This run uses the IHP SG13G2 PDK with a modified .lib file. The gates' delay, capacitance and power values were changed, so the results differ from those of the original IHP SG13G2. The other PDK files (.lef, .gds, wire RC) are unchanged.

--- src/rtl/ext_int_ctrl_pkg.sv ---
// ext_int_ctrl_pkg: register map, source-ID width and FSM state type
// shared by the external interrupt controller files.
package Pu_ext_int;

   localparam int EIC_MAX_SRC = 32;
   localparam int EIC_ID_W    = $clog2(EIC_MAX_SRC);

   localparam logic [2:0] EIC_ENABLE  = 3'd0;
   localparam logic [2:0] EIC_EDGE    = 3'd1;
   localparam logic [2:0] EIC_PENDING = 3'd2;
   localparam logic [2:0] EIC_CLAIM   = 3'd3;
   localparam logic [2:0] EIC_EOI     = 3'd4;

   typedef enum logic [1:0] {IDLE, REQ, SERVICE} Eic_state;

endpackage

--- src/rtl/ext_int_ctrl_if.sv ---
// ext_int_ctrl_if: scheduler request/ack handshake, register port and claim status.
interface ext_int_ctrl_if;

   logic        ext_input;
   logic        ext_input_ack;
   logic        cfg_we;
   logic [2:0]  cfg_addr;
   logic [31:0] cfg_wdata;
   logic [31:0] cfg_rdata;
   logic        claim_valid;
   logic [4:0]  claim_id;

   modport master (
      output ext_input, cfg_rdata, claim_valid, claim_id,
      input  ext_input_ack, cfg_we, cfg_addr, cfg_wdata
   );

   modport slave (
      input  ext_input, cfg_rdata, claim_valid, claim_id,
      output ext_input_ack, cfg_we, cfg_addr, cfg_wdata
   );

endinterface

--- src/rtl/ext_int_ctrl_arbiter.sv ---
// ext_int_arbiter: picks the first eligible source searching upward from ptr+1,
// wrapping modulo N_SRC; ptr = N_SRC-1 gives plain lowest-index priority.
module ext_int_arbiter
   import Pu_ext_int::*;
#(
   parameter int N_SRC = 8
) (
   input  logic [N_SRC-1:0]    eligible,
   input  logic [EIC_ID_W-1:0] ptr,
   output logic                any,
   output logic [EIC_ID_W-1:0] id
);

   int               idx;
   logic [N_SRC-1:0] sh;

   always_comb begin
      any = |eligible;
      id  = '0;
      idx = 0;
      sh  = '0;
      // Descending scan so the candidate closest to ptr+1 is assigned last and wins.
      for (int k = N_SRC; k >= 1; k--) begin
         idx = (int'(ptr) + k) % N_SRC;
         sh  = eligible >> idx;
         if (sh[0]) id = EIC_ID_W'(idx);
      end
   end

endmodule

--- src/rtl/ext_int_ctrl.sv ---
// ext_int_ctrl: synchronises, latches, masks and arbitrates N_SRC interrupt pins onto one
// scheduler request. Define EXT_INT_RR_EN for round-robin instead of fixed priority.
module ext_int_ctrl
   import Pu_ext_int::*;
#(
   parameter int N_SRC       = 8,
   parameter int SYNC_STAGES = 2
) (
   input  logic             clk,
   input  logic             reset,
   input  logic [N_SRC-1:0] irq,
   ext_int_ctrl_if.master   bus
);

   logic [N_SRC-1:0]    sync_q [SYNC_STAGES];
   logic [N_SRC-1:0]    s, s_d, edge_v, enable_q, edge_q, pend_q, pend_eff, eligible, w1c, ack_clr;
   Eic_state            state_q, state_n;
   logic                ext_q, ext_n, ack_hit, any, eoi;
   logic [EIC_ID_W-1:0] cid_q, cid_n, win_id, ptr;
   logic                unused_ok;

   assign s        = sync_q[SYNC_STAGES-1];
   assign edge_v   = s & ~s_d;
   assign pend_eff = (pend_q & edge_q) | (s & ~edge_q);
   assign eligible = pend_eff & enable_q;
   assign eoi      = bus.cfg_we && bus.cfg_addr == EIC_EOI;
   assign w1c      = (bus.cfg_we && bus.cfg_addr == EIC_PENDING) ? bus.cfg_wdata[N_SRC-1:0] : '0;
   assign ack_clr  = ack_hit ? (N_SRC'(1) << cid_q) : '0;
   assign unused_ok = ^bus.cfg_wdata;

   always_ff @(posedge clk or negedge reset) begin
      if (!reset) begin
         for (int i = 0; i < SYNC_STAGES; i++) sync_q[i] <= '0;
         s_d      <= '0;
         enable_q <= '0;
         edge_q   <= '0;
         pend_q   <= '0;
      end else begin
         sync_q[0] <= irq;
         for (int i = 1; i < SYNC_STAGES; i++) sync_q[i] <= sync_q[i-1];
         s_d <= s;
         if (bus.cfg_we && bus.cfg_addr == EIC_ENABLE) enable_q <= bus.cfg_wdata[N_SRC-1:0];
         if (bus.cfg_we && bus.cfg_addr == EIC_EDGE) edge_q <= bus.cfg_wdata[N_SRC-1:0];
         // Only edge sources latch; a fresh edge overrides a clear landing in the same cycle.
         pend_q <= (pend_q & edge_q & ~(w1c | ack_clr)) | (edge_v & edge_q);
      end
   end

   ext_int_arbiter #(.N_SRC(N_SRC)) u_arb (
      .eligible(eligible),
      .ptr     (ptr),
      .any     (any),
      .id      (win_id)
   );

`ifdef EXT_INT_RR_EN
   logic [EIC_ID_W-1:0] ptr_q;
   always_ff @(posedge clk or negedge reset) begin
      if (!reset) ptr_q <= EIC_ID_W'(N_SRC-1);
      else if (state_q == IDLE && any) ptr_q <= win_id;
   end
   assign ptr = ptr_q;
`else
   assign ptr = EIC_ID_W'(N_SRC-1);
`endif

   always_ff @(posedge clk or negedge reset) begin
      if (!reset) begin
         state_q <= IDLE;
         ext_q   <= 1'b0;
         cid_q   <= '0;
      end else begin
         state_q <= state_n;
         ext_q   <= ext_n;
         cid_q   <= cid_n;
      end
   end

   always_comb begin
      state_n = state_q;
      ext_n   = ext_q;
      cid_n   = cid_q;
      ack_hit = 1'b0;
      case (state_q)
         IDLE: if (any) begin
            state_n = REQ;
            ext_n   = 1'b1;
            cid_n   = win_id;
         end
         REQ: if (bus.ext_input_ack) begin
            state_n = SERVICE;
            ext_n   = 1'b0;
            ack_hit = 1'b1;
         end
         SERVICE: if (eoi) state_n = IDLE;
         default: state_n = IDLE;
      endcase
   end

   assign bus.ext_input   = ext_q;
   assign bus.claim_valid = state_q != IDLE;
   assign bus.claim_id    = cid_q;
   assign bus.cfg_rdata   = bus.cfg_addr == EIC_ENABLE  ? 32'(enable_q) :
                            bus.cfg_addr == EIC_EDGE    ? 32'(edge_q) :
                            bus.cfg_addr == EIC_PENDING ? 32'(pend_eff) :
                            bus.cfg_addr == EIC_CLAIM   ? {bus.claim_valid, {(31-EIC_ID_W){1'b0}}, cid_q} :
                                                          32'd0;

endmodule

--- src/flat_wrapper.sv ---
// flat-port wrapper written by rule: the top's interface ports become plain ports
module ext_int_ctrl_flat import Pu_ext_int::*;
#(
   parameter int N_SRC       = 8,
   parameter int SYNC_STAGES = 2
)
  (clk, reset, irq, bus_ext_input, bus_cfg_rdata, bus_claim_valid, bus_claim_id, bus_ext_input_ack, bus_cfg_we, bus_cfg_addr, bus_cfg_wdata);
  ext_int_ctrl_if bus_i ();
  input  logic clk;
  input  logic reset;
  input  logic [N_SRC-1:0] irq;
  output wire logic [$bits(bus_i.ext_input)-1:0] bus_ext_input;
  output wire logic [$bits(bus_i.cfg_rdata)-1:0] bus_cfg_rdata;
  output wire logic [$bits(bus_i.claim_valid)-1:0] bus_claim_valid;
  output wire logic [$bits(bus_i.claim_id)-1:0] bus_claim_id;
  input wire logic [$bits(bus_i.ext_input_ack)-1:0] bus_ext_input_ack;
  input wire logic [$bits(bus_i.cfg_we)-1:0] bus_cfg_we;
  input wire logic [$bits(bus_i.cfg_addr)-1:0] bus_cfg_addr;
  input wire logic [$bits(bus_i.cfg_wdata)-1:0] bus_cfg_wdata;
  assign bus_ext_input = bus_i.ext_input;
  assign bus_cfg_rdata = bus_i.cfg_rdata;
  assign bus_claim_valid = bus_i.claim_valid;
  assign bus_claim_id = bus_i.claim_id;
  assign bus_i.ext_input_ack = bus_ext_input_ack;
  assign bus_i.cfg_we = bus_cfg_we;
  assign bus_i.cfg_addr = bus_cfg_addr;
  assign bus_i.cfg_wdata = bus_cfg_wdata;
  ext_int_ctrl #(.N_SRC(N_SRC), .SYNC_STAGES(SYNC_STAGES)) u_core (.clk(clk), .reset(reset), .irq(irq), .bus(bus_i));
endmodule
--- config.mk ---
export PLATFORM = ihp-sg13g2
export DESIGN_NAME = ext_int_ctrl_flat
export DESIGN_NICKNAME = d
export VERILOG_FILES = /design/src/rtl/ext_int_ctrl_pkg.sv /design/src/rtl/ext_int_ctrl_if.sv /design/src/rtl/ext_int_ctrl_arbiter.sv /design/src/rtl/ext_int_ctrl.sv /design/src/flat_wrapper.sv
export SDC_FILE = /design/constraint.sdc
export NUM_CORES = 1
export LEC_CHECK = 0
export BUFFER_PORTS_ARGS = -buffer_cell sg13g2_buf_2
export CORE_MARGIN = 20
export CORE_UTILIZATION = 30
export CTS_CLUSTER_SIZE = 6
export DETAILED_ROUTE_END_ITERATION = 16
export GPL_ROUTABILITY_DRIVEN = 0
export LIB_FILES = /design/modified/sg13g2_stdcell_typ_1p20V_25C.lib
export SLEW_MARGIN = 20
export SYNTH_ARGS = -nofsm -noshare
export SYNTH_HDL_FRONTEND = slang
export SYNTH_SLANG_ARGS = --single-unit
--- constraint.sdc ---
create_clock -name clk -period 1.7 [get_ports clk]
set_clock_uncertainty 0.15 [all_clocks]
set_input_delay 0.085 -clock clk [delete_from_list [all_inputs] [get_ports clk]]
set_output_delay 0.085 -clock clk [all_outputs]
set_load 0.02 [all_outputs]
--- ihp-sg13g2_excerpts/config.mk ---
# From ihp-sg13g2/config.mk (excerpt)
# The design's config.mk overrides what is set with ?=.
export DONT_USE_CELLS += \
sg13g2_lgcp_1 \
sg13g2_sighold \
sg13g2_slgcp_1 \
sg13g2_dfrbp_2
export MIN_ROUTING_LAYER    ?= Metal2
export MAX_ROUTING_LAYER    ?= Metal5
--- ihp-sg13g2_excerpts/tech.lef ---
# From ihp-sg13g2/lef/sg13g2_tech.lef (excerpt)
LAYER Metal2
  TYPE ROUTING ;
  DIRECTION VERTICAL ;
  PITCH 0.48 ;
  WIDTH 0.20 ;
END Metal2
LAYER Metal3
  TYPE ROUTING ;
  DIRECTION HORIZONTAL ;
  PITCH 0.42 ;
  WIDTH 0.20 ;
END Metal3
LAYER Metal4
  TYPE ROUTING ;
  DIRECTION VERTICAL ;
  PITCH 0.48 ;
  WIDTH 0.20 ;
END Metal4
LAYER Metal5
  TYPE ROUTING ;
  DIRECTION HORIZONTAL ;
  PITCH 0.42 ;
  WIDTH 0.20 ;
END Metal5
# From ihp-sg13g2/lef/sg13g2_stdcell.lef (excerpt)
SITE CoreSite
  CLASS CORE ;
  SIZE 0.48 BY 3.78 ;
END CoreSite
--- ihp-sg13g2_excerpts/setRC.tcl ---
# From ihp-sg13g2/setRC.tcl (excerpt)
# kohm/um and pF/um, for estimates until the routed wires are extracted.
set_layer_rc -layer Metal2 -resistance 2.53519E-03 -capacitance 1.69121E-04
set_layer_rc -layer Metal3 -resistance 1.54329E-03 -capacitance 1.82832E-04
set_layer_rc -layer Metal4 -resistance 6.31424E-04 -capacitance 1.66454E-04
set_layer_rc -layer Metal5 -resistance 6.84051E-04 -capacitance 8.57431E-05
set_wire_rc -signal -resistance 2.07259E-03 -capacitance 1.73072E-04
set_wire_rc -clock -resistance 2.48603E-03 -capacitance 1.44812E-04
--- ihp-sg13g2_excerpts/modified/cells.lib ---
/* modified .lib: these are not the original PDK's values */
/* An excerpt, not the whole library; the values are the modified ones that the flow read. It holds,
   for a selection of cell families, the type with the most total area after synthesis (run 1). It
   also covers part of the worst setup path after layout (run 1). Delay tables are given for some
   arcs of that path, cut to the rows and columns near its slews and loads. Where several tables fit
   an arc's edges, the slowest sets its delay; tables that set no delay on this path are left out.
   Further tables are examples, with their first few index points only. Other cells, attributes and
   tables are omitted. */
/* /design/modified/sg13g2_stdcell_typ_1p20V_25C.lib (modified) */
library (sg13g2_stdcell_typ_1p20V_25C) {
  delay_model : table_lookup;
  capacitive_load_unit (1,pf);
  leakage_power_unit : "1pW";
  time_unit : "1ns";
  voltage_unit : "1V";
  nom_voltage : 1.2;
  power_lut_template (POWER_7x7ds1) {
    variable_1 : input_transition_time;
    variable_2 : total_output_net_capacitance;
  }
  lu_table_template (TIMING_DELAY_7x7ds1) {
    variable_1 : input_net_transition;
    variable_2 : total_output_net_capacitance;
  }
  power_lut_template (passive_POWER_7x1ds1) {
    variable_1 : input_transition_time;
  }
  cell (sg13g2_a22oi_1) {
    area : 10.8486;
    cell_leakage_power : 156.917;
    pin (Y) {
      direction : "output";
      function : "!((A1*A2)+(B1*B2))";
      timing () {
        related_pin : "B1";
        timing_sense : negative_unate;
        timing_type : combinational;
        when : "(A1 * !A2)";
        cell_rise (TIMING_DELAY_7x7ds1) {
          index_1 ("0.0186, 0.0966");
          index_2 ("0.001, 0.0234, 0.039");
          values ( \
            "0.0632835, 0.210106, 0.310229", \
            "0.0972289, 0.250002, 0.350435" \
          );
        }
      }
    }
    pin (A1) {
      direction : "input";
      capacitance : 0.0026691;
      rise_capacitance : 0.00264929;
      fall_capacitance : 0.00268892;
    }
    pin (A2) {
      direction : "input";
      capacitance : 0.00266229;
      rise_capacitance : 0.00270647;
      fall_capacitance : 0.00261812;
    }
    pin (B1) {
      direction : "input";
      capacitance : 0.00261257;
      rise_capacitance : 0.00273054;
      fall_capacitance : 0.0024946;
    }
    pin (B2) {
      direction : "input";
      capacitance : 0.00259324;
      rise_capacitance : 0.00264776;
      fall_capacitance : 0.00253872;
    }
  }
  cell (sg13g2_and2_1) {
    area : 9.072;
    cell_leakage_power : 231.185;
    pin (X) {
      direction : "output";
      function : "(A*B)";
      timing () {
        related_pin : "A";
        timing_sense : positive_unate;
        timing_type : combinational;
        cell_rise (TIMING_DELAY_7x7ds1) {
          index_1 ("0.0186, 0.0966");
          index_2 ("0.001, 0.0234");
          values ( \
            "0.0841978, 0.171554", \
            "0.125079, 0.213671" \
          );
        }
      }
    }
    pin (A) {
      direction : "input";
      capacitance : 0.00246628;
      rise_capacitance : 0.00246804;
      fall_capacitance : 0.00246452;
    }
    pin (B) {
      direction : "input";
      capacitance : 0.00246004;
      rise_capacitance : 0.00251181;
      fall_capacitance : 0.00240826;
    }
  }
  cell (sg13g2_buf_1) {
    area : 7.2576;
    cell_leakage_power : 87.1504;
    pin (X) {
      direction : "output";
      function : "A";
      timing () {
        related_pin : "A";
        timing_sense : positive_unate;
        timing_type : combinational;
        cell_rise (TIMING_DELAY_7x7ds1) {
          index_1 ("0.0186, 0.0966, 0.174");
          index_2 ("0.001, 0.0234, 0.039");
          values ( \
            "0.0511919, 0.118774, 0.163658", \
            "0.0854635, 0.153705, 0.198661", \
            "0.106902, 0.175902, 0.220773" \
          );
        }
      }
      internal_power () {
        related_pin : "A";
        rise_power (POWER_7x7ds1) {
          index_1 ("0.0186, 0.0966");
          index_2 ("0.001, 0.0234, 0.039");
          values ( \
            "0.00462868, 0.00496078, 0.00495225", \
            "0.00440887, 0.00468108, 0.00474329" \
          );
        }
      }
    }
    pin (A) {
      direction : "input";
      capacitance : 0.00217285;
      rise_capacitance : 0.00220102;
      fall_capacitance : 0.00214469;
    }
  }
  cell (sg13g2_dfrbpq_1) {
    area : 48.9888;
    cell_leakage_power : 612.619;
    pin (Q) {
      direction : "output";
      function : "IQ";
      timing () {
        related_pin : "CLK";
        timing_sense : non_unate;
        timing_type : rising_edge;
        cell_rise (TIMING_DELAY_7x7ds1) {
          index_1 ("0.0186, 0.0966, 0.174");
          index_2 ("0.001, 0.0234, 0.039");
          values ( \
            "0.243847, 0.345627, 0.4132", \
            "0.302457, 0.405135, 0.472889", \
            "0.342501, 0.44499, 0.512727" \
          );
        }
      }
    }
    pin (CLK) {
      direction : "input";
      capacitance : 0.00216035;
      rise_capacitance : 0.00231609;
      fall_capacitance : 0.00197865;
      internal_power () {
        rise_power (passive_POWER_7x1ds1) {
          index_1 ("0.0186, 0.0966, 0.174");
          values ( \
            "0.00994212, 0.00959445, 0.00961821" \
          );
        }
      }
    }
    pin (D) {
      direction : "input";
      capacitance : 0.0011073;
      rise_capacitance : 0.00109943;
      fall_capacitance : 0.00111518;
    }
    pin (RESET_B) {
      direction : "input";
      capacitance : 0.00396759;
      rise_capacitance : 0.00397534;
      fall_capacitance : 0.00396114;
    }
    ff (IQ,IQN) {
      clear : "RESET_B'";
      clocked_on : "CLK";
      next_state : "D";
    }
  }
  cell (sg13g2_inv_1) {
    area : 5.4432;
    cell_leakage_power : 91.9847;
    pin (Y) {
      direction : "output";
      function : "!(A)";
      timing () {
        related_pin : "A";
        timing_sense : negative_unate;
        timing_type : combinational;
        cell_rise (TIMING_DELAY_7x7ds1) {
          index_1 ("0.0186, 0.0966, 0.174");
          index_2 ("0.001, 0.0234, 0.039");
          values ( \
            "0.0197421, 0.081501, 0.123012", \
            "0.0382401, 0.122284, 0.165448", \
            "0.0474809, 0.154589, 0.202788" \
          );
        }
      }
    }
    pin (A) {
      direction : "input";
      capacitance : 0.00249468;
      rise_capacitance : 0.0025397;
      fall_capacitance : 0.00244967;
    }
  }
  cell (sg13g2_mux2_1) {
    area : 18.144;
    cell_leakage_power : 307.924;
    pin (X) {
      direction : "output";
      function : "(!S*A0)+(S*A1)";
      timing () {
        related_pin : "S";
        timing_sense : negative_unate;
        timing_type : combinational;
        when : "(A0 * !A1)";
        cell_fall (TIMING_DELAY_7x7ds1) {
          index_1 ("0.0186, 0.0966, 0.174");
          index_2 ("0.001, 0.0234, 0.039");
          values ( \
            "0.146923, 0.216965, 0.25526", \
            "0.182312, 0.252277, 0.290701", \
            "0.204862, 0.274702, 0.313284" \
          );
        }
      }
      internal_power () {
        related_pin : "S";
        rise_power (POWER_7x7ds1) {
          index_1 ("0.0186, 0.0966, 0.174");
          index_2 ("0.001, 0.0234");
          values ( \
            "0.00707988, 0.00737675", \
            "0.00700864, 0.00729045", \
            "0.0069843, 0.00721089" \
          );
        }
      }
    }
    pin (A0) {
      direction : "input";
      capacitance : 0.00261372;
      rise_capacitance : 0.00265363;
      fall_capacitance : 0.0025738;
    }
    pin (A1) {
      direction : "input";
      capacitance : 0.00271153;
      rise_capacitance : 0.00275129;
      fall_capacitance : 0.00267178;
    }
    pin (S) {
      direction : "input";
      capacitance : 0.00474729;
      rise_capacitance : 0.00479079;
      fall_capacitance : 0.00470379;
    }
  }
  cell (sg13g2_mux2_2) {
    area : 19.9584;
    pin (X) {
      direction : "output";
      function : "(!S*A0)+(S*A1)";
      timing () {
        related_pin : "S";
        timing_sense : negative_unate;
        timing_type : combinational;
        when : "(A0 * !A1)";
        cell_fall (TIMING_DELAY_7x7ds1) {
          index_1 ("0.0186, 0.0966, 0.174");
          index_2 ("0.001, 0.0468");
          values ( \
            "0.169558, 0.252867", \
            "0.204916, 0.288493", \
            "0.227501, 0.310873" \
          );
        }
      }
    }
    pin (A0) {
      direction : "input";
      capacitance : 0.00260576;
      rise_capacitance : 0.00264286;
      fall_capacitance : 0.00256864;
    }
    pin (A1) {
      direction : "input";
      capacitance : 0.00270275;
      rise_capacitance : 0.00273999;
      fall_capacitance : 0.00266552;
    }
    pin (S) {
      direction : "input";
      capacitance : 0.00473965;
      rise_capacitance : 0.00478328;
      fall_capacitance : 0.004696;
    }
  }
  cell (sg13g2_nand2_1) {
    area : 7.2576;
    cell_leakage_power : 107.244;
    pin (Y) {
      direction : "output";
      function : "!(A*B)";
    }
    pin (A) {
      direction : "input";
      capacitance : 0.00305909;
      rise_capacitance : 0.0031033;
      fall_capacitance : 0.00301487;
    }
    pin (B) {
      direction : "input";
      capacitance : 0.00315681;
      rise_capacitance : 0.00328179;
      fall_capacitance : 0.00303181;
    }
  }
  cell (sg13g2_nand2_2) {
    area : 10.8864;
    pin (Y) {
      direction : "output";
      function : "!(A*B)";
      timing () {
        related_pin : "B";
        timing_sense : negative_unate;
        timing_type : combinational;
        cell_rise (TIMING_DELAY_7x7ds1) {
          index_1 ("0.0966, 0.174, 0.3294");
          index_2 ("0.001, 0.0468, 0.078");
          values ( \
            "0.0453586, 0.124159, 0.16581", \
            "0.0569154, 0.156283, 0.202377", \
            "0.0722239, 0.206748, 0.264269" \
          );
        }
      }
    }
    pin (A) {
      direction : "input";
      capacitance : 0.00592712;
      rise_capacitance : 0.00602527;
      fall_capacitance : 0.00582897;
    }
    pin (B) {
      direction : "input";
      capacitance : 0.00605592;
      rise_capacitance : 0.00630945;
      fall_capacitance : 0.00580239;
    }
  }
  cell (sg13g2_nor2b_1) {
    area : 9.072;
    cell_leakage_power : 128.955;
    pin (Y) {
      direction : "output";
      function : "!(A+!B_N)";
      timing () {
        related_pin : "A";
        timing_sense : negative_unate;
        timing_type : combinational;
        cell_rise (TIMING_DELAY_7x7ds1) {
          index_1 ("0.0186, 0.0966");
          index_2 ("0.001, 0.0234");
          values ( \
            "0.0505105, 0.240366", \
            "0.0833034, 0.290805" \
          );
        }
      }
    }
    pin (A) {
      direction : "input";
      capacitance : 0.00254343;
      rise_capacitance : 0.00260772;
      fall_capacitance : 0.00247913;
    }
    pin (B_N) {
      direction : "input";
      capacitance : 0.00197136;
      rise_capacitance : 0.00199763;
      fall_capacitance : 0.00194509;
    }
  }
  cell (sg13g2_o21ai_1) {
    area : 9.072;
    cell_leakage_power : 222.886;
    pin (Y) {
      direction : "output";
      function : "!((A1+A2)*B1)";
      timing () {
        related_pin : "A1";
        timing_sense : negative_unate;
        timing_type : combinational;
        cell_rise (TIMING_DELAY_7x7ds1) {
          index_1 ("0.0186, 0.0966, 0.174");
          index_2 ("0.001, 0.0234");
          values ( \
            "0.0748625, 0.250462", \
            "0.10679, 0.286756", \
            "0.12755, 0.317817" \
          );
        }
      }
    }
    pin (A1) {
      direction : "input";
      capacitance : 0.00310183;
      rise_capacitance : 0.00318705;
      fall_capacitance : 0.00301661;
    }
    pin (A2) {
      direction : "input";
      capacitance : 0.00307335;
      rise_capacitance : 0.00324534;
      fall_capacitance : 0.00290137;
    }
    pin (B1) {
      direction : "input";
      capacitance : 0.00295286;
      rise_capacitance : 0.00303565;
      fall_capacitance : 0.00287007;
    }
  }
  cell (sg13g2_tielo) {
    area : 7.2576;
    cell_leakage_power : 79.8302;
    pin (L_LO) {
      direction : "output";
      function : "0";
    }
  }
}
(results with the modified .lib)
Cells and area after synthesis (run 1), for the excerpt's cell types.
Cells by type: dfrbpq_1 (number 54, total area 2645.4 um2); mux2_1 (number 20, total area 362.9 um2); mux2_2 (number 10, total area 199.6 um2); buf_1 (number 26, total area 188.7 um2); a22oi_1 (number 15, total area 162.7 um2); nor2b_1 (number 10, total area 90.7 um2); inv_1 (number 16, total area 87.1 um2); nand2_1 (number 11, total area 79.8 um2); nand2_2 (number 2, total area 21.8 um2); and2_1 (number 2, total area 18.1 um2); o21ai_1 (number 2, total area 18.1 um2); tielo (number 1, total area 7.3 um2); types not in the excerpt (16) (number 50, total area 589.7 um2); all cells (number 219, total area 4471.9 um2).

Cell delays on the worst setup path of the routed design (run 1). Extracted parasitics: loads include the wires, and delays are computed at the effective capacitance, not at the whole load.

Path kind: register to register. Clock arrival at the launching flip-flop: 0.2372 ns.

Arcs: dfrbpq_1 (timing arc CLK to Q, edges rise to rise, wire delay to the input 0.0000 ns, slew at the input 0.0482 ns, fanout 4, load 0.0219 pF, arc delay 0.3613 ns, arrival at the output 0.5984 ns); mux2_2 (timing arc S to X, edges rise to fall, wire delay to the input 0.0004 ns, slew at the input 0.1499 ns, fanout 3, load 0.0124 pF, arc delay 0.2411 ns, arrival at the output 0.8400 ns); a22oi_1 (timing arc B1 to Y, edges fall to rise, wire delay to the input 0.0001 ns, slew at the input 0.0522 ns, fanout 3, load 0.0147 pF, arc delay 0.1694 ns, arrival at the output 1.0094 ns); nand4_1 (timing arc B to Y, edges rise to fall, wire delay to the input 0.0003 ns, slew at the input 0.1750 ns, fanout 3, load 0.0143 pF, arc delay 0.2158 ns, arrival at the output 1.2255 ns); nand2_2 (timing arc B to Y, edges fall to rise, wire delay to the input 0.0001 ns, slew at the input 0.1867 ns, fanout 3, load 0.0164 pF, arc delay 0.0925 ns, arrival at the output 1.3182 ns); mux2_1 (timing arc S to X, edges rise to fall, wire delay to the input 0.0001 ns, slew at the input 0.0680 ns, fanout 1, load 0.0047 pF, arc delay 0.1809 ns, arrival at the output 1.4991 ns).

Arrival time: 1.4992 ns. Data required time: 1.6072 ns. Path slack: 0.1081 ns.

(results with the modified .lib)
==> results.txt, run 1 <==
The mapped cell area is 0.00447 mm². The buffer levels on the longest clock path is 2. The part of the Yosys area used for sequential elements came out at 0.592. The category of the worst setup path launch point is a register.

The detailed-placement wirelength estimate came out at 6620 µm. The number of iterations in the first detailed-routing pass came out at 4. The critical path is of the register to register type. The clock insertion delay at the later pin of the skew report is 240 ps.

The H-tree level count is 3. The number of antenna cells inserted came out at 0. Setup repair after global routing left no endpoint under its margin. The via count of the first global-routing pass came out at 1881. The share of power burned in registers came out at 0.653. Summed over all layers, the global routing overflow is 0.

The layout overhead on the synthesized area is 19.9%. The slowest stage of the critical path is the sg13g2_dfrbpq_1 cell. For this configuration, the core starts out at a cell density of 0.313.

The residual antenna-violating net count after detailed routing came out at 0. The critical path goes through mux2_2 -> a22oi_1 -> nand4_1 -> nand2_2 -> mux2_1. The portion of the clock cycle consumed by the worst path in the final layout came out at 0.936.

In this design, the largest share of critical-path delay is due to multiplexers. Across the run, the number of max-cap violations was 0. The number of vias per cell after detailed routing came out at 5.66. Entering global routing, the biggest net connects 9 pins. The net count reported at finish is 348.

The residual DRC count came out at 0. The total negative setup slack came out at 0 ps. The fraction of layout cells with a size suffix above 1 is 0.199. Across every metal layer, demand over resource in global routing totals 0.0441.

The hold violation count in the final report came out at 0. The DRC marker count from the first detailed-route iteration is 83. Summing all multi-input logic gate instances after layout gives 0.00151 mm².

The flip-flop and latch area came out at 0.00265 mm². The total of endpoints with negative setup slack in the final report is 0. Synthesis produced 219 cells.

The largest stage delay on the critical path came out at 360 ps. In the synthesized netlist the dominant register cell turns out to be sg13g2_dfrbpq_1. The final worst slack is 108 ps. The areal power density over the cells is 530 mW/mm². The pin slew with the least headroom to its limit is 326 ps.

The via count is 1705. The clock tree from TritonCTS is built. After layout, the minimum clock period comes to 1590 ps. The worst hold path belongs to the class primary input to register. The register bit count reported by yosys is 54.

The overall die width is 162 µm. The leakage dissipation came out at 0.787 µW. The startpoint identified for the worst hold timing path is bus_cfg_addr[0]. The number of tapcells came out at 0. The fraction of power consumed by combinational cells is 0.209. The max-slew violation count is 0. For this run, the number of Yosys warnings is 1.

The top achievable clock speed is 0.628 GHz. The number of buffer and inverter stages on the critical path came out at 0. The count of input and output buffers came out at 36. Summed over all nets, the switching power comes to 641 µW. The number of rows in the core area is 31. The post-layout utilization of the core came out at 0.375.

After detailed routing, the average wire length per cell comes to 27.7 µm. The startpoint identified for the worst register-to-register timing path is u_core.edge_q[6]. The worst max-slew margin expressed relative to the limit came out at 0.870. The flow ran to the end, and the final reports show no timing, DRC or antenna violations. The minimum setup slack after placement came out at 159 ps. Across the VDD grid, the largest voltage drop is 7710 µV. CTS saw 54 sinks. Wires add up to 8330 µm. 86 I/O pins were placed. The critical-path maximum fanout is 4. The number of different library cells used by synthesis comes to 28. The initial antenna violation count was 0. The number of CTS-inserted buffers came out at 9. In this run the worst setup path begins at u_core.edge_q[6]. The placeable core region came out at 0.0143 mm². Final hold analysis gives a worst-case slack of 116 ps. The first-pass GRT wire length is 12700 µm. The max-fanout violation count came out at 0. STA puts the critical path data required time at 1610 ps.

The proportion of total power due to net switching came out at 0.226. The cell sitting at the root of the clock tree is a sg13g2_buf_4. STA classifies the critical path endpoint as a register. The filler cell count is 908.

The internal power summed over all cells is 2200 µW. The floorplan die height came out at 162 µm. The arrival time of data at the critical path endpoint came out at 1500 ps. Clock-pin slew was measured on the worst setup and hold paths at 50 ps. The mean post-synth cell area came out at 20.4 µm². Of the total power, the clock network draws 0.138. The total die area came out at 0.0263 mm².
-- Yosys cell counts (all sizes together) (2+ instances only) --
master	n	share of area
and2	2	0.0041
nor2b	11	0.023
buf	28	0.047
mux2	30	0.13
inv	17	0.021
dfrbpq	54	0.59
nand3b	4	0.011
nand2b	4	0.0081
a21oi	9	0.018
a21o	2	0.0057
a22oi	15	0.036
o21ai	2	0.0041
nand3	3	0.0061
mux4	3	0.026
a221oi	6	0.019
nor2	12	0.020
nand2	13	0.023
-- layout make-up --
cell class	instances	area share
clock buffer	11	0.0271
inverter	17	0.0176
multi-input combinational	119	0.282
timing repair buffer	75	0.146
sequential	54	0.493
tie	25	0.0338
-- through the flow --
stage,std cells,cell area [µm²],power [µW]
global placement,271,4910,2430
global route,301,5360,2980
detailed placement,271,4910,2440
floorplan,243,4650,2240
CTS,300,5350,2860
finish,301,5360,2840
-- worst paths after layout --
check | end | slack, ps | cells past startpoint
max in group asynchronous | u_core.s[3] | 580 | 4
hold / removal | u_core.state_q[1] | 120 | 5
min in group asynchronous | u_core.s_d[0] | 380 | 2
hold reg to reg | u_core.s[5] | 160 | 0
setup / recovery | u_core.bus.claim_id[1] | 110 | 5
setup reg to reg | u_core.bus.claim_id[1] | 110 | 5
-- cell families (layout without fill, tap and decap cells) --
group	after synthesis	after routing	share of synthesized area
flip-flops	54	54	0.592
AND/OR/NAND/NOR	52	52	0.103
buffers and inverters	45	103	0.0686
AO/OA/AOI/OAI	34	34	0.0839
multiplexers	33	33	0.151
other	1	25	0.00162
-- registers in the layout, indices dropped and copies added, names as in the netlist --
register and cells:
u_core.bus.claim_id 3, u_core.s 8, u_core.pend_q 8, u_core.state_q 2, u_core.enable_q 8, u_core.s_d 8, u_core.bus.ext_input 1, u_core.edge_q 8
u_core.sync_q 8
-- worst reg2reg max path, delay by kind of cell (launching register included) --
kind / cells / stage delay [ps]
AOI/OAI and AO/OA: 1 / 170
DFF: 1 / 360
and+or+nand+nor: 2 / 310
muxes: 2 / 420
-- placed cells by master (no fill, tap or decap) --
master	instances
sg13g2_a22oi_1	15
sg13g2_nand2b_1	4
sg13g2_inv_2	1
sg13g2_nand4_1	1
sg13g2_tielo	25
sg13g2_nor2_2	1
sg13g2_a21oi_1	9
sg13g2_mux4_1	3
sg13g2_a221oi_1	6
sg13g2_and3_1	1
sg13g2_nand3_1	3
sg13g2_o21ai_1	2
sg13g2_nand2_2	2
sg13g2_mux2_2	10
sg13g2_nand2_1	11
sg13g2_nor3_1	1
sg13g2_buf_4	9
sg13g2_inv_1	16
sg13g2_dfrbpq_1	54
sg13g2_dlygate4sd3_1	19
sg13g2_nand3b_1	4
sg13g2_a21o_1	2
sg13g2_nor2b_1	10
sg13g2_nor2b_2	1
sg13g2_mux2_1	20
sg13g2_nor2_1	11
sg13g2_and2_1	2
sg13g2_buf_1	22
sg13g2_buf_2	36
-- routing by layer --
| metal | GRT usage | wire [µm] | vias to the layer above |
|---|---|---|---|
| Metal1 | - | - | 924 |
| Metal2 | 0.107 | 4390 | 763 |
| Metal3 | 0.0733 | 3850 | 18 |
| Metal4 | 0 | 98 | 0 |
| Metal5 | 0 | 0 | - |
-- power by group through the flow --
| stage | combinational (µW) | sequential (µW) | clock (µW) |
|---|---|---|---|
| 2_1_floorplan | 367 | 1870 | 0 |
| 3_3_place_gp | 562 | 1870 | 0 |
| 5_1_grt | 656 | 1870 | 448 |
| 3_5_place_dp | 570 | 1870 | 0 |
| 4_1_cts | 595 | 1860 | 411 |
| 6_report | 593 | 1860 | 392 |
-- repair_timing --
action                    4_1_cts  5_1_grt
setup buffers                   0        0
hold buffers                   18        1
gates resized for setup         0        0
hold endpoints to repair       34        4
No activity file was read; power rests on OpenSTA's default activity.
==> inputs of run 2 (changes only) <==
--- a/config.mk
+++ b/config.mk
@@ -6,6 +6,7 @@
 export NUM_CORES = 1
 export LEC_CHECK = 0
 export BUFFER_PORTS_ARGS = -buffer_cell sg13g2_buf_2
+export CORE_ASPECT_RATIO = 1.1
 export CORE_MARGIN = 20
 export CORE_UTILIZATION = 30
 export CTS_CLUSTER_SIZE = 6
(results with the modified .lib)
==> run 2 against run 1 <==
Compared with the run above:
- global-route usage increased by 0.071 points
- register-to-register slack about the same
- sequential cell count unchanged
- first-iteration DRC count increased by 2.4%
- non-clock buffer count decreased by 3
==> results.txt, run 2 (synthesis gave the netlist of run 1 again) <==
The clock insertion delay at the later pin of the skew report came to 240 ps (about the same). The DRC marker count from the first detailed-route iteration is 85 (was 83). The number of instances in the placed design is 268 (was 271). The areal power density over the cells came out at 532 mW/mm² (was 530 mW/mm²). The number of vias per cell after detailed routing came out at 5.70 (was 5.66). The first-pass GRT wire length was 12700 µm (about the same).

The total die area came out at 0.0263 mm² (about the same). The overall die width came out at 156 µm (was 162 µm). The hold violation count in the final report came out at 0 (unchanged). The top-level port count came out at 86 (unchanged). The category of the worst setup path launch point is a register (unchanged).

RSZ-0062 raised after global routing: false (unchanged). The number of clock sinks came out at 54 (unchanged). The placeable core region came to 0.0145 mm² (was 0.0143 mm²). The number of iterations in the first detailed-routing pass is 4 (unchanged). The detailed-routed wire length on Metal4 came out at 183 µm (was 98 µm). The via count came out at 1700 (was 1705). The number of tapcells is 0 (unchanged). The largest stage delay on the critical path is 360 ps (about the same). The portion of the clock cycle consumed by the worst path in the final layout came out at 0.931 (was 0.936).

The minimum period implied by the final worst setup slack was 1580 ps (was 1590 ps). Result of the run: finished, final reports clean (unchanged). The peak supply drop came to 6100 µV (was 7710 µV). The detailed-placement wirelength estimate came out at 6450 µm (was 6620 µm). The critical-path maximum fanout came out at 4 (unchanged). The detail-routed net length per standard cell is 28.3 µm (was 27.7 µm). The total wire length after detailed routing is 8440 µm (was 8330 µm). The initial antenna violation count came out at 0 (unchanged).

The commonest non-fill, non-tap cell in the layout is sg13g2_dfrbpq_1 (unchanged). The path type of the worst min-delay path is primary input to register (unchanged). The number of antenna cells inserted came out at 0 (unchanged).

The number of rows in the core area is 33 (was 31). The critical path class is register to register (unchanged). The clock-pin slew on the worst setup and hold paths was 50 ps (about the same). The setup slack of the worst register-to-register path is 120 ps (was 110 ps). The count of input and output buffers came out at 36 (unchanged).

The number of CTS-inserted buffers came to 9 (unchanged). The routed length on Metal2 came out at 4530 µm (was 4390 µm). The number of max-cap violations came out at 0 (unchanged).

The largest net degree at the start of global routing is 9 (unchanged). The launch point of the worst hold path was bus_cfg_addr[0] (unchanged). The initial cell density of the core is 0.309 (was 0.313). The fraction of layout cells with a size suffix above 1 came out at 0.205 (was 0.199). The buffer levels on the longest clock path came out at 2 (unchanged). The clock tree from TritonCTS is built (unchanged). The residual DRC count is 0 (unchanged). The via count of the first global-routing pass is 1851 (was 1881). The worst max-slew margin expressed relative to the limit came out at 0.865 (was 0.870). The floorplan die height came out at 168 µm (was 162 µm). The leakage dissipation is 0.809 µW (was 0.787 µW).

The endpoint type of the worst setup path is a register (unchanged). The startpoint of the worst-slack reg-to-reg timing path is u_core.edge_q[7] (was u_core.edge_q[6]). The total negative setup slack came to 0 ps (unchanged). The number of buffer and inverter stages on the critical path is 0 (unchanged). The cell type of the slowest stage on the worst timing path was sg13g2_dfrbpq_1 (unchanged).

The origin of the worst setup path is u_core.edge_q[7] (was u_core.edge_q[6]). The cell family with the largest share of critical-path delay is multiplexers (unchanged). The H-tree level count came out at 3 (unchanged). The max-slew violation count was 0 (unchanged). The layout overhead on the synthesized area came out at 19.4% (was 19.9%). The pin slew with the least headroom to its limit came out at 338 ps (was 326 ps). Commonest non-fill, non-tap cells in the layout: sg13g2_dfrbpq_1, sg13g2_buf_2, sg13g2_tielo (unchanged).

The residual antenna-violating net count after detailed routing was 0 (unchanged). The net count reported at finish came out at 345 (was 348). The length of routed Metal3 wiring came out at 3720 µm (was 3850 µm). The global-route total usage across every layer came out at 0.0448 (was 0.0441). Crit-path cells: mux2_2 -> a22oi_1 -> nand4_1 -> nand2_2 -> mux2_1 (unchanged). The critical path data required time is 1610 ps (about the same). The non-filler instance count after layout came out at 298 (was 301). The global-route congestion overflow total is 0 (unchanged).

The total of endpoints with negative setup slack in the final report came out at 0 (unchanged). The root buffer cell is sg13g2_buf_4 (unchanged). The top achievable clock speed is 0.632 GHz (was 0.628 GHz).

The arrival time of data at the critical path endpoint came out at 1500 ps (about the same). The max-fanout violation count is 0 (unchanged).
## run 2: timing repair
| action | in CTS | in global routing |
|---|---|---|
| hold endpoints to repair | 37 | 0 |
| resized for setup | 0 | 0 |
| setup buffers | 0 | 0 |
| hold buffers | 19 | 0 |
## run 2: layout make-up
class | count | area, µm²
Clock buffer | 11 | 145
Fill cell | 918 | 9150
Inverter | 17 | 94.3
Multi-Input combinational cell | 119 | 1510
Sequential cell | 54 | 2650
Tie cell | 25 | 181
Timing Repair Buffer | 72 | 762
## run 2: report_power, final
part           internal (µW)  switching [µW]
Clock                    168             232
Combinational            275             318
Sequential              1750            96.0
## run 2: metrics by stage
step,area (µm²),total power [µW],utilization,hold WS (ps),worst slack (ps)
3_3_place_gp,4890,2420,0.337,48.1,175
4_1_cts,5340,2870,0.369,83.2,116
2_1_floorplan,4650,2240,-,-14.7,274
3_5_place_dp,4890,2440,0.337,48.1,136
6_report,5340,2840,0.369,95.8,117
5_1_grt,5340,2980,0.369,111,18.3
## run 2: final timing paths
kind                            depth (start not counted)                     end
worst max register to register                          5  u_core.bus.claim_id[1]
worst max-delay path                                    5  u_core.bus.claim_id[1]
max in group asynchronous                               4    u_core.bus.ext_input
worst min register to register                          0             u_core.s[1]
worst min-delay path                                    5       u_core.state_q[1]
min in group asynchronous                               2             u_core.s[4]
## run 2: tightest hold or removal path: stages
cell and delay [ps]:
sg13g2_buf_2 70, sg13g2_nor2_1 70, sg13g2_nand3_1 50, sg13g2_nand3b_1 80, sg13g2_nand2_1 40
## run 2: routing by layer
layer,vias to the layer above,GRT usage,share of wire
Metal4,0,0,0.022
Metal5,-,0,0
Metal3,23,0.0693,0.44
Metal1,920,-,-
Metal2,757,0.115,0.54
==> inputs of run 3 (changes only) <==
--- a/config.mk
+++ b/config.mk
@@ -13,6 +13,7 @@
 export DETAILED_ROUTE_END_ITERATION = 16
 export GPL_ROUTABILITY_DRIVEN = 0
 export LIB_FILES = /design/modified/sg13g2_stdcell_typ_1p20V_25C.lib
+export SETUP_SLACK_MARGIN = 0.15
 export SLEW_MARGIN = 20
 export SYNTH_ARGS = -nofsm -noshare
 export SYNTH_HDL_FRONTEND = slang
(results with the modified .lib)
==> run 3 against run 2 <==
Compared with the run above:
- worst setup slack better by 70 ps
- sequential share of layout area down 0.51 points
- combinational power up 5.1%
- first-iteration DRC count down 8.2%
- die area unchanged
- register-to-register slack better by 70 ps
- maximum frequency up 4.7%
- critical path depth unchanged
- non-clock buffer count up 8
- hold slack worse by 8.1 ps
- utilization up 0.56 points
- global-route usage unchanged
- largest cell class unchanged
==> results.txt, run 3 (synthesis gave the netlist of run 1 again) <==
The fraction of layout cells with a size suffix above 1 is 0.239 (was 0.205). RSZ-0062 raised after global routing: true (was false). The top-level port count came to 86 (unchanged). The commonest non-fill, non-tap cell in the layout is sg13g2_dfrbpq_1 (unchanged). Crit-path cells: mux2_2 -> a22oi_1 -> nand4_1 -> nand2_2 -> mux2_1 (unchanged). The total die area is 0.0263 mm² (unchanged). The flip-flop and latch area came out at 0.00266 mm² (was 0.00265 mm²). The number of cell instances on the worst register-to-register path came out at 5 (unchanged). The top achievable clock speed came to 0.661 GHz (was 0.632 GHz). The cell family with the largest share of critical-path delay is multiplexers (unchanged). The leakage dissipation is 0.802 µW (was 0.809 µW). The post-route cell area came out at 0.00542 mm² (was 0.00534 mm²).

The via count of the first global-routing pass came out at 1852 (was 1851). The placeable core region is 0.0145 mm² (unchanged). The net count reported at finish is 353 (was 345). The largest net degree at the start of global routing is 9 (unchanged). The overall die width came out at 156 µm (unchanged). The pin slew with the least headroom to its limit came out at 341 ps (was 338 ps). The total wire length after detailed routing was 8540 µm (was 8440 µm). The number of tapcells is 0 (unchanged). The detailed-routed wire length on Metal4 is 115 µm (was 183 µm). The area of combinational cells with multiple inputs came out at 0.00152 mm² (was 0.00151 mm²). The peak supply drop is 6120 µV (was 6100 µV).

The minimum setup slack after placement is 136 ps (unchanged). The instance area after placement is 0.00489 mm² (unchanged). The hold violation count in the final report came to 0 (unchanged).

The buffer levels on the longest clock path is 2 (unchanged). The count of input and output buffers is 36 (unchanged). The floorplan die height is 168 µm (unchanged). The initial antenna violation count came out at 0 (unchanged). The endpoint type of the worst setup path was a register (unchanged). The global-route total usage across every layer is 0.0448 (unchanged). The initial cell density of the core is 0.309 (unchanged). The global-route congestion overflow total is 0 (unchanged). The max-fanout violation count came out at 0 (unchanged).

The detailed-placement wirelength estimate came out at 6450 µm (unchanged). The via count came out at 1733 (was 1700). The clock tree from TritonCTS was built (unchanged).

The DRC marker count from the first detailed-route iteration is 78 (was 85). The final worst slack is 187 ps (was 117 ps). The number of clock sinks was 54 (unchanged). The max-slew violation count was 0 (unchanged). The minimum period implied by the final worst setup slack is 1510 ps (was 1580 ps).

The residual DRC count came out at 0 (unchanged). The number of rows in the core area came out at 33 (unchanged). The total of endpoints with negative setup slack in the final report is 0 (unchanged).

The number of max-cap violations came out at 0 (unchanged). The largest stage delay on the critical path was 320 ps (was 360 ps). The routed length on Metal2 was 4650 µm (was 4530 µm). The total negative setup slack came out at 0 ps (unchanged). Result of the run: finished, final reports clean (unchanged). The critical-path maximum fanout came out at 3 (was 4). The number of vias per cell after detailed routing came out at 5.66 (was 5.70). The number of antenna cells inserted is 0 (unchanged). The number of iterations in the first detailed-routing pass came out at 4 (unchanged). The critical path data required time came out at 1620 ps (was 1610 ps).

The number of CTS-inserted buffers came out at 9 (unchanged). The number of cells on the critical path came out at 5 (unchanged). The areal power density over the cells is 532 mW/mm² (about the same).

The worst max-slew margin expressed relative to the limit is 0.864 (was 0.865). The length of routed Metal3 wiring is 3780 µm (was 3720 µm). The first-pass GRT wire length is 12700 µm (unchanged). The residual antenna-violating net count after detailed routing was 0 (unchanged). Commonest non-fill, non-tap cells in the layout: sg13g2_dfrbpq_1, sg13g2_buf_2, sg13g2_tielo (unchanged). The critical path class is register to register (unchanged). The clock insertion delay at the later pin of the skew report was 250 ps (was 240 ps). The clock-pin slew on the worst setup and hold paths was 50 ps (about the same).

The worst hold path depth is 5 (unchanged). The portion of the clock cycle consumed by the worst path in the final layout came out at 0.890 (was 0.931). The arrival time of data at the critical path endpoint came out at 1430 ps (was 1500 ps).

The category of the worst setup path launch point is a register (unchanged). The H-tree level count is 3 (unchanged). The number of buffer and inverter stages on the critical path is 0 (unchanged). The path type of the worst min-delay path is primary input to register (unchanged). The layout overhead on the synthesized area is 21.3% (was 19.4%). The cell type of the slowest stage on the worst timing path is sg13g2_dfrbpq_2 (was sg13g2_dfrbpq_1). The filler cell count is 916 (was 918). The root buffer cell was sg13g2_buf_4 (unchanged).

The detail-routed net length per standard cell is 27.9 µm (was 28.3 µm).
run 3: metrics by stage:
step | utilization | total power, µW | cells | hold WS, ps
final | 0.374 | 2880 | 306 | 87.7
after global routing | 0.374 | 3010 | 306 | 106
after CTS | 0.369 | 2870 | 299 | 83.2
after detailed placement | 0.337 | 2440 | 268 | 48.1
after global placement | 0.337 | 2420 | 268 | 48.1
after floorplan | - | 2240 | 243 | -14.7
run 3: cell type report:
type,count,share of cell area
tie,25,0.0335
multi-input combinational,119,0.280
timing repair buffer,80,0.152
clock buffer,11,0.0268
inverter,17,0.0174
sequential,54,0.490
run 3: worst min-delay path: stages:
cell and delay, ps:
sg13g2_buf_2 70, sg13g2_nor2_1 70, sg13g2_nand3_1 50, sg13g2_nand3b_1 80, sg13g2_nand2_1 40
run 3: metal layers:
metal	share of wire	vias up	track usage
Metal4	0.013	0	0
Metal5	0	-	0
Metal2	0.54	778	0.115
Metal1	-	935	-
Metal3	0.44	20	0.0693
run 3: repair_timing:
item                                    4_1_cts  5_1_grt
gates resized for setup                       2       10
pin swaps                                     1        3
endpoints found under the setup margin        2       12
setup buffers                                 1        7
hold buffers                                 19        0
hold endpoints to repair                     37        0
run 3: report_power, final:
group	total, µW	internal [µW]	switching, µW
clock network	407	168	238
logic	623	294	329
registers	1860	1760	94.2
run 3: final timing paths:
check	from	endpoint	slack [ps]
min in group asynchronous	reset	u_core.s[4]	360
setup reg to reg	u_core.edge_q[7]	u_core.bus.claim_id[1]	190
setup / recovery	u_core.edge_q[7]	u_core.bus.claim_id[1]	190
max in group asynchronous	reset	u_core.state_q[1]	570
hold reg to reg	u_core.sync_q[9]	u_core.s[1]	160
hold / removal	bus_cfg_addr[0]	u_core.state_q[1]	90
